[src/rtl/usb3_ep0_tx_drain_if.sv]
// Bundle between the ep0 response drain and its neighbours: the ep0 response buffer side
// (buf_out_*) and the protocol-layer TX side (tx_*, pkt_*).
interface usb3_ep0_tx_drain_if;
    logic [8:0]  buf_out_addr;
    logic [31:0] buf_out_q;
    logic [10:0] buf_out_len;
    logic        buf_out_hasdata;
    logic        buf_out_arm;
    logic        buf_out_arm_ack;
    logic        tx_pkt_start;
    logic [10:0] tx_pkt_len;
    logic        tx_valid;
    logic [31:0] tx_data;
    logic [3:0]  tx_be;
    logic        tx_last;
    logic        tx_ready;
    logic        pkt_ack;
    logic        pkt_retry;
    logic        tx_abort;

    modport master (
        output buf_out_addr, buf_out_arm, tx_pkt_start, tx_pkt_len, tx_valid, tx_data, tx_be,
               tx_last, tx_abort,
        input  buf_out_q, buf_out_len, buf_out_hasdata, buf_out_arm_ack, tx_ready, pkt_ack,
               pkt_retry
    );

    modport slave (
        input  buf_out_addr, buf_out_arm, tx_pkt_start, tx_pkt_len, tx_valid, tx_data, tx_be,
               tx_last, tx_abort,
        output buf_out_q, buf_out_len, buf_out_hasdata, buf_out_arm_ack, tx_ready, pkt_ack,
               pkt_retry
    );
endinterface

[src/rtl/usb3_ep0_tx_drain.sv]
// Drains the ep0 response buffer into MAX_PKT-sized TX packets with per-packet ACK/retry,
// then arms ep0 to release the buffer.
module usb3_ep0_tx_drain #(
    parameter int unsigned MAX_PKT  = 512,
    parameter int unsigned READ_LAT = 2
) (
    input logic                 local_clk,
    input logic                 reset_n,
    usb3_ep0_tx_drain_if.master bus
);

    localparam int unsigned Depth  = READ_LAT + 2;
    localparam int unsigned PtrW   = (Depth > 1) ? $clog2(Depth) : 1;
    localparam int unsigned CntW   = $clog2(Depth + 1);
    localparam logic [10:0] MaxPkt = 11'(MAX_PKT);

    typedef enum logic [2:0] {
        StIdle,
        StStart,
        StStream,
        StWaitAck,
        StArm,
        StRelease
    } state_e;

    state_e              state_q, state_d;
    logic [10:0]         total_q, total_d;
    logic [10:0]         sent_q, sent_d;
    logic [10:0]         plen_q, plen_d;
    logic [8:0]          base_q, base_d;
    logic [8:0]          addr_q, addr_d;
    logic [9:0]          issued_q, issued_d;
    logic [9:0]          popped_q, popped_d;
    logic                pkt_start_q, pkt_start_d;
    logic                abort_q, abort_d;
    logic                issue_q, issue_d;
    logic [READ_LAT-1:0] rd_pipe_q, rd_pipe_d;
    logic [31:0]         mem_q [Depth];
    logic [31:0]         mem_d [Depth];
    logic [PtrW-1:0]     wr_ptr_q, wr_ptr_d;
    logic [PtrW-1:0]     rd_ptr_q, rd_ptr_d;
    logic [CntW-1:0]     cnt_q, cnt_d;

    logic [10:0] remain;
    logic [9:0]  words;
    logic        valid, push, pop, last_word, room, do_abort;
    logic [3:0]  be;

    function automatic logic [PtrW-1:0] ptr_inc(logic [PtrW-1:0] p);
        return (p == PtrW'(Depth - 1)) ? '0 : p + PtrW'(1);
    endfunction

    assign remain    = total_q - sent_q;
    assign words     = 10'((plen_q + 11'd3) >> 2);
    assign valid     = (state_q == StStream) && (cnt_q != '0);
    assign last_word = (popped_q == words - 10'd1);
    assign pop       = valid & bus.tx_ready;
    assign push      = rd_pipe_q[READ_LAT-1];
    // Every read already issued must still fit in the FIFO once it lands.
    assign room      = (32'(cnt_q) + 32'(issue_q) + 32'($countones(rd_pipe_q)) + 32'd1)
                       <= (32'(Depth) + 32'(pop));

    always_comb begin
        be = 4'b0000;
        if (valid) begin
            be = 4'b1111;
            if (last_word) begin
                case (plen_q[1:0])
                    2'd1:    be = 4'b1000;
                    2'd2:    be = 4'b1100;
                    2'd3:    be = 4'b1110;
                    default: be = 4'b1111;
                endcase
            end
        end
    end

    always_comb begin
        state_d     = state_q;
        total_d     = total_q;
        sent_d      = sent_q;
        plen_d      = plen_q;
        base_d      = base_q;
        addr_d      = addr_q;
        issued_d    = issued_q;
        popped_d    = popped_q;
        pkt_start_d = 1'b0;
        abort_d     = 1'b0;
        issue_d     = 1'b0;
        do_abort    = 1'b0;

        rd_pipe_d[0] = issue_q;
        for (int i = 1; i < int'(READ_LAT); i++) begin
            rd_pipe_d[i] = rd_pipe_q[i-1];
        end

        mem_d    = mem_q;
        wr_ptr_d = wr_ptr_q;
        rd_ptr_d = rd_ptr_q;
        if (push) begin
            mem_d[wr_ptr_q] = bus.buf_out_q;
            wr_ptr_d        = ptr_inc(wr_ptr_q);
        end
        if (pop) begin
            rd_ptr_d = ptr_inc(rd_ptr_q);
        end
        cnt_d = cnt_q + CntW'(push) - CntW'(pop);

        case (state_q)
            StIdle: begin
                if (bus.buf_out_hasdata) begin
                    state_d = StStart;
                    total_d = bus.buf_out_len;
                    sent_d  = '0;
                    base_d  = '0;
                end
            end
            StStart: begin
                if (!bus.buf_out_hasdata) begin
                    do_abort = 1'b1;
                end else begin
                    plen_d      = (remain > MaxPkt) ? MaxPkt : remain;
                    pkt_start_d = 1'b1;
                    popped_d    = '0;
                    issued_d    = '0;
                    if (plen_d == '0) begin
                        state_d = StWaitAck;
                    end else begin
                        state_d  = StStream;
                        issue_d  = 1'b1;
                        addr_d   = base_q;
                        issued_d = 10'd1;
                    end
                end
            end
            StStream: begin
                if (!bus.buf_out_hasdata) begin
                    do_abort = 1'b1;
                end else begin
                    if ((issued_q < words) && room) begin
                        issue_d  = 1'b1;
                        addr_d   = base_q + 9'(issued_q);
                        issued_d = issued_q + 10'd1;
                    end
                    if (pop) begin
                        popped_d = popped_q + 10'd1;
                        if (last_word) begin
                            state_d = StWaitAck;
                        end
                    end
                end
            end
            StWaitAck: begin
                if (!bus.buf_out_hasdata) begin
                    do_abort = 1'b1;
                end else if (bus.pkt_retry) begin
                    state_d = StStart;
                end else if (bus.pkt_ack) begin
                    sent_d  = sent_q + plen_q;
                    base_d  = base_q + 9'(plen_q >> 2);
                    state_d = (sent_d < total_q) ? StStart : StArm;
                end
            end
            StArm: begin
                if (bus.buf_out_arm_ack) begin
                    state_d = StRelease;
                end
            end
            StRelease: begin
                if (!bus.buf_out_hasdata) begin
                    state_d = StIdle;
                end
            end
            default: state_d = StIdle;
        endcase

        // ep0 withdrew the response: flush everything in flight and skip the arm handshake.
        if (do_abort) begin
            state_d     = StIdle;
            abort_d     = 1'b1;
            pkt_start_d = 1'b0;
            issue_d     = 1'b0;
            rd_pipe_d   = '0;
            wr_ptr_d    = '0;
            rd_ptr_d    = '0;
            cnt_d       = '0;
        end
    end

    always_ff @(posedge local_clk) begin
        if (!reset_n) begin
            state_q     <= StIdle;
            total_q     <= '0;
            sent_q      <= '0;
            plen_q      <= '0;
            base_q      <= '0;
            addr_q      <= '0;
            issued_q    <= '0;
            popped_q    <= '0;
            pkt_start_q <= 1'b0;
            abort_q     <= 1'b0;
            issue_q     <= 1'b0;
            rd_pipe_q   <= '0;
            wr_ptr_q    <= '0;
            rd_ptr_q    <= '0;
            cnt_q       <= '0;
        end else begin
            state_q     <= state_d;
            total_q     <= total_d;
            sent_q      <= sent_d;
            plen_q      <= plen_d;
            base_q      <= base_d;
            addr_q      <= addr_d;
            issued_q    <= issued_d;
            popped_q    <= popped_d;
            pkt_start_q <= pkt_start_d;
            abort_q     <= abort_d;
            issue_q     <= issue_d;
            rd_pipe_q   <= rd_pipe_d;
            wr_ptr_q    <= wr_ptr_d;
            rd_ptr_q    <= rd_ptr_d;
            cnt_q       <= cnt_d;
        end
    end

    // Payload storage needs no reset; occupancy is tracked by the pointers.
    always_ff @(posedge local_clk) begin
        mem_q <= mem_d;
    end

    assign bus.buf_out_addr = addr_q;
    assign bus.buf_out_arm  = (state_q == StArm);
    assign bus.tx_pkt_start = pkt_start_q;
    assign bus.tx_pkt_len   = plen_q;
    assign bus.tx_valid     = valid;
    assign bus.tx_data      = valid ? mem_q[rd_ptr_q] : '0;
    assign bus.tx_be        = be;
    assign bus.tx_last      = valid & last_word;
    assign bus.tx_abort     = abort_q;

endmodule

[src/flat_wrapper.sv]
// flat-port wrapper written by rule: the top's interface ports become plain ports
module usb3_ep0_tx_drain_flat 
#(
    parameter int unsigned MAX_PKT  = 512,
    parameter int unsigned READ_LAT = 2
)
  (local_clk, reset_n, bus_buf_out_addr, bus_buf_out_arm, bus_tx_pkt_start, bus_tx_pkt_len, bus_tx_valid, bus_tx_data, bus_tx_be, bus_tx_last, bus_tx_abort, bus_buf_out_q, bus_buf_out_len, bus_buf_out_hasdata, bus_buf_out_arm_ack, bus_tx_ready, bus_pkt_ack, bus_pkt_retry);
  usb3_ep0_tx_drain_if bus_i ();
  input logic local_clk;
  input logic reset_n;
  output wire logic [$bits(bus_i.buf_out_addr)-1:0] bus_buf_out_addr;
  output wire logic [$bits(bus_i.buf_out_arm)-1:0] bus_buf_out_arm;
  output wire logic [$bits(bus_i.tx_pkt_start)-1:0] bus_tx_pkt_start;
  output wire logic [$bits(bus_i.tx_pkt_len)-1:0] bus_tx_pkt_len;
  output wire logic [$bits(bus_i.tx_valid)-1:0] bus_tx_valid;
  output wire logic [$bits(bus_i.tx_data)-1:0] bus_tx_data;
  output wire logic [$bits(bus_i.tx_be)-1:0] bus_tx_be;
  output wire logic [$bits(bus_i.tx_last)-1:0] bus_tx_last;
  output wire logic [$bits(bus_i.tx_abort)-1:0] bus_tx_abort;
  input wire logic [$bits(bus_i.buf_out_q)-1:0] bus_buf_out_q;
  input wire logic [$bits(bus_i.buf_out_len)-1:0] bus_buf_out_len;
  input wire logic [$bits(bus_i.buf_out_hasdata)-1:0] bus_buf_out_hasdata;
  input wire logic [$bits(bus_i.buf_out_arm_ack)-1:0] bus_buf_out_arm_ack;
  input wire logic [$bits(bus_i.tx_ready)-1:0] bus_tx_ready;
  input wire logic [$bits(bus_i.pkt_ack)-1:0] bus_pkt_ack;
  input wire logic [$bits(bus_i.pkt_retry)-1:0] bus_pkt_retry;
  assign bus_buf_out_addr = bus_i.buf_out_addr;
  assign bus_buf_out_arm = bus_i.buf_out_arm;
  assign bus_tx_pkt_start = bus_i.tx_pkt_start;
  assign bus_tx_pkt_len = bus_i.tx_pkt_len;
  assign bus_tx_valid = bus_i.tx_valid;
  assign bus_tx_data = bus_i.tx_data;
  assign bus_tx_be = bus_i.tx_be;
  assign bus_tx_last = bus_i.tx_last;
  assign bus_tx_abort = bus_i.tx_abort;
  assign bus_i.buf_out_q = bus_buf_out_q;
  assign bus_i.buf_out_len = bus_buf_out_len;
  assign bus_i.buf_out_hasdata = bus_buf_out_hasdata;
  assign bus_i.buf_out_arm_ack = bus_buf_out_arm_ack;
  assign bus_i.tx_ready = bus_tx_ready;
  assign bus_i.pkt_ack = bus_pkt_ack;
  assign bus_i.pkt_retry = bus_pkt_retry;
  usb3_ep0_tx_drain #(.MAX_PKT(MAX_PKT), .READ_LAT(READ_LAT)) u_core (.local_clk(local_clk), .reset_n(reset_n), .bus(bus_i));
endmodule
[config.mk]
export PLATFORM = asap7
export DESIGN_NAME = usb3_ep0_tx_drain_flat
export DESIGN_NICKNAME = d
export VERILOG_FILES = /design/src/rtl/usb3_ep0_tx_drain_if.sv /design/src/rtl/usb3_ep0_tx_drain.sv /design/src/flat_wrapper.sv
export SDC_FILE = /design/constraint.sdc
export NUM_CORES = 1
export LEC_CHECK = 0
export BUFFER_PORTS_ARGS = -buffer_cell BUFx2_ASAP7_75t_R
export CAP_MARGIN = 30
export CORE_MARGIN = 1
export CORE_UTILIZATION = 61
export CORNER = TC
export CTS_CLUSTER_DIAMETER = 8
export DETAILED_ROUTE_END_ITERATION = 12
export GPL_ROUTABILITY_DRIVEN = 0
export PLACE_DENSITY = 0.83
export SETUP_SLACK_MARGIN = 5.0
export SYNTH_ARGS = -nofsm -noshare
export SYNTH_HDL_FRONTEND = slang
export SYNTH_SLANG_ARGS = --single-unit
[constraint.sdc]
# times in ps, capacitances in fF
create_clock -name local_clk -period 680 [get_ports local_clk]
set_input_delay 68 -clock local_clk [delete_from_list [all_inputs] [get_ports local_clk]]
set_output_delay 68 -clock local_clk [all_outputs]
set_load 2 [all_outputs]
==> results.txt <==
Register-to-Register Path Depth = 10
cell depth of the worst hold path = 3
area occupied by multi-input gates = 102.8 um^2
busiest layer in global routing = M2
instance count of the mapped netlist = 1,440
effective utilization at floorplan = 0.6182
total number of vias = 12,620
Die W = 19.18 um
post-route non-filler standard cell count = 1,669
post-synth cell types = 47
count of routing violations after the opening detailed-route iteration = 389
sum of negative setup slack = 0 ps
M2 track utilization from global routing = 0.2539
setup slack of the most critical reg-to-reg path = 134 ps
Detailed Routing Iterations Pass 1 = 4
post-placement cell count = 1,577
TritonCTS clock tree = done
count of antenna-violating nets left after detailed routing = 0
vias per std cell = 7.558
max-cap check violation count = 0
result of the run = finished clean
crit path time final = 650.6 ps
number of buffers on the longest clock path = 3
Std-Cell Rows = 63
Critical Path RT = 612 ps
die height = 19.18 um
Filler Cells Inserted = 1,505
startpoint type of the worst setup path = flop
number of CTS-inserted buffers = 26
Commonest cells post-synth = DFFHQNx1_ASAP7_75t_R, NOR2x1_ASAP7_75t_R, AO21x1_ASAP7_75t_R
root cell of the clock tree = BUFx4_ASAP7_75t_R
CP max stage cell = DFFHQNx2_ASAP7_75t_R
Fmax achieved = 1.537 GHz
half-perimeter wire length after detailed placement = 2.265 mm
first-pass GRT wire length = 5.502 mm
stage delay of the slowest cell on the critical path = 83 ps
share of cells above drive strength 1 = 0.3629
most frequent cell after synthesis = DFFHQNx1_ASAP7_75t_R
number of endpoints failing setup at the final stage = 0
warning count from the yosys run = 1
synthesized area divided by synthesized cell count = 0.1250 um^2
dpl ws = 129.5 ps
utilization of the core after routing = 0.6733
Seq. cell area = 62.15 um^2
largest area contributor in the netlist = DFFHQNx1_ASAP7_75t_R
launch point of the worst hold path = bus_buf_out_q[25]
H-tree levels = 1
static leakage = 196.8 nW
final worst-path cycle share = 0.9568
gr ovfl total = 0
maximum VDD drop = 0.002273 V
dominant cells by area after synthesis = DFFHQNx1_ASAP7_75t_R, NOR2x1_ASAP7_75t_R, AO21x1_ASAP7_75t_R
via count of the first global-routing pass = 11,550
destination of the worst hold path = u_core.mem_q[89]
fraction of synthesis flops using an asynchronous set or reset pin = 0
Max Clock Skew = 6.577 ps
Worst Path Class, Setup = reg -> out
Residual DRC = 0
Critical Path AT = 583 ps
number of flip-flops and latches in the synthesized netlist = 213
worst max-slew margin expressed relative to the limit = 0.3212
Clock Sink Count = 213
share of the synthesized area in the top cell type = 0.3450
largest fanout of any net on the critical path = 8
post-synthesis sequential area ratio = 0.3450
cell area after synthesis = 180.0 um^2
Net Count, Synth = 1,508
clock latency of the later-clocked register in the worst-skew pair = 99 ps
boundary pin count = 111
reg2reg start = u_core.bus.tx_pkt_len[2]
Net count, final = 1,591
count of endpoints failing hold in the final timing report = 0
GR Util M3 = 0.2389
total die area = 367.8 um^2
GR M4 Demand/Resource = 0.02466
Hold/Removal Path Class = in -> reg
final max-slew violation count = 0
unrepaired setup endpoints after global routing = no
critical path's most frequent cell = OR3x1_ASAP7_75t_R
Core Region = 291.2 um^2
Crit Reg-Reg Endpoint = u_core.issued_q[0]
largest net degree at the start of global routing = 81
Final Worst Setup Slack = 29.36 ps
crit path capture type = primary output
Buffers on Ports = 109
routed wire length = 3.446 mm
slew of the pin with the lowest slew margin = 217.2 ps
Worst-path clk slew = 17 ps
global routing usage summed across all routing layers = 0.1111
Cell Pwr Density = 5513 mW/mm^2
leading register cell type out of synthesis = DFFHQNx1_ASAP7_75t_R
Antenna Cells = 0
WL/cell = 2.065 um
synth-to-layout area growth = 8.909%
critical path cell sequence = BUFx3, AO211x2, NOR3x1, XNOR2x2, AO21x1, FAx1, INVx1, OR3x1, OR5x1, OR3x1, AND2x2, BUFx2
-- placed cells by master, fill, tap and decap left out, types with 23 or more instances in the layout --
cell,n
BUFx8_ASAP7_75t_R,23
OAI21x1_ASAP7_75t_R,26
NAND2x1_ASAP7_75t_R,94
AO21x1_ASAP7_75t_R,153
NOR2x1_ASAP7_75t_R,163
DFFHQNx1_ASAP7_75t_R,211
OA211x2_ASAP7_75t_R,112
BUFx2_ASAP7_75t_R,158
INVx1_ASAP7_75t_R,142
AND2x2_ASAP7_75t_R,33
AND3x1_ASAP7_75t_R,36
OA21x2_ASAP7_75t_R,73
XNOR2x2_ASAP7_75t_R,46
OR3x1_ASAP7_75t_R,43
OR2x2_ASAP7_75t_R,28
-- metal layers --
layer  wire length (um)  up-vias
M6                    0        0
M5                   96        0
M1                    -     5006
M7                    0        -
M2                 1268     6798
M4                  347       98
M3                 1733      713
-- through the flow --
stage / power [mW] / hold slack, ps / instance area (um^2)
global placement: 0.7156 / 56.64 / 184.1
floorplan: 0.6957 / 53.22 / 180.0
global route: 1.109 / 4.507 / 196.1
finish: 1.081 / 10.47 / 196.1
detailed placement: 0.7182 / 56.66 / 184.1
CTS: 1.082 / 7.629 / 195.4
-- worst max-delay path by stage --
stage                                        start                         end  slack, ps  cells past startpoint
after floorplan                 u_core.issued_q[0]  u_core.bus.buf_out_addr[8]        176                     18
after global placement    u_core.bus.tx_pkt_len[0]                bus_tx_be[2]        131                     11
after detailed placement  u_core.bus.tx_pkt_len[0]                bus_tx_be[2]        129                     11
after CTS                 u_core.bus.tx_pkt_len[0]                bus_tx_be[2]         21                     11
after global routing      u_core.bus.tx_pkt_len[2]                bus_tx_be[2]         12                     12
final                     u_core.bus.tx_pkt_len[2]                bus_tx_be[2]         29                     12
-- registers in the layout (all words and copies together), names as in the netlist, 2 cells and up --
| signal | cells |
|---|---|
| u_core.rd_ptr_q | 2 |
| u_core.total_q | 11 |
| u_core.popped_q | 10 |
| u_core.state_q | 3 |
| u_core.sent_q | 11 |
| u_core.bus.tx_pkt_len | 10 |
| u_core.wr_ptr_q | 2 |
| u_core.mem_q | 128 |
| u_core.rd_pipe_q | 2 |
| u_core.bus.buf_out_addr | 9 |
| u_core.issued_q | 10 |
| u_core.base_q | 9 |
| u_core.cnt_q | 3 |
-- cell type report --
type / instances / area share
flip-flops and latches: 213 / 0.3170
clock buffers: 47 / 0.04135
well taps: 126 / 0.01874
clock inverters: 1 / 0.0003718
tie cells: 1 / 0.0002231
inverters: 144 / 0.03227
repair buffers: 166 / 0.06552
multi-input cells: 971 / 0.5245
-- repair_timing --
item / 4_1_cts / 5_1_grt
setup buffers: 0 / 0
endpoints found under the hold margin: 138 / 0
hold buffers: 42 / 0
endpoints found under the setup margin: 0 / 1
gates resized for setup: 0 / 2
-- cells by family after synthesis --
| group | synth area share |
|---|---|
| AND/OR/NAND/NOR | 0.2258 |
| AO/OA/AOI/OAI | 0.2625 |
| buffers and inverters | 0.08358 |
| flip-flops | 0.3450 |
| XOR/XNOR | 0.05443 |
| adder cells (fa/ha/maj) | 0.02843 |
| other | 0.0002430 |
-- report_power, final --
part | switching, mW | total [mW] | internal [mW]
combinational | 0.102 | 0.241 | 0.138
sequential | 0.0350 | 0.472 | 0.437
clock | 0.137 | 0.368 | 0.231
-- critical path, delay by kind of cell (launching register included) --
kind                     cells  cell delay [ps]
AND/OR/NAND/NOR              5              171
flip-flops                   1               83
buffers and inverters        3               75
AO/OA/AOI/OAI                2               66
XOR/XNOR                     1               47
adder cells (fa/ha/maj)      1               37
(Power assumes the default switching activity.)
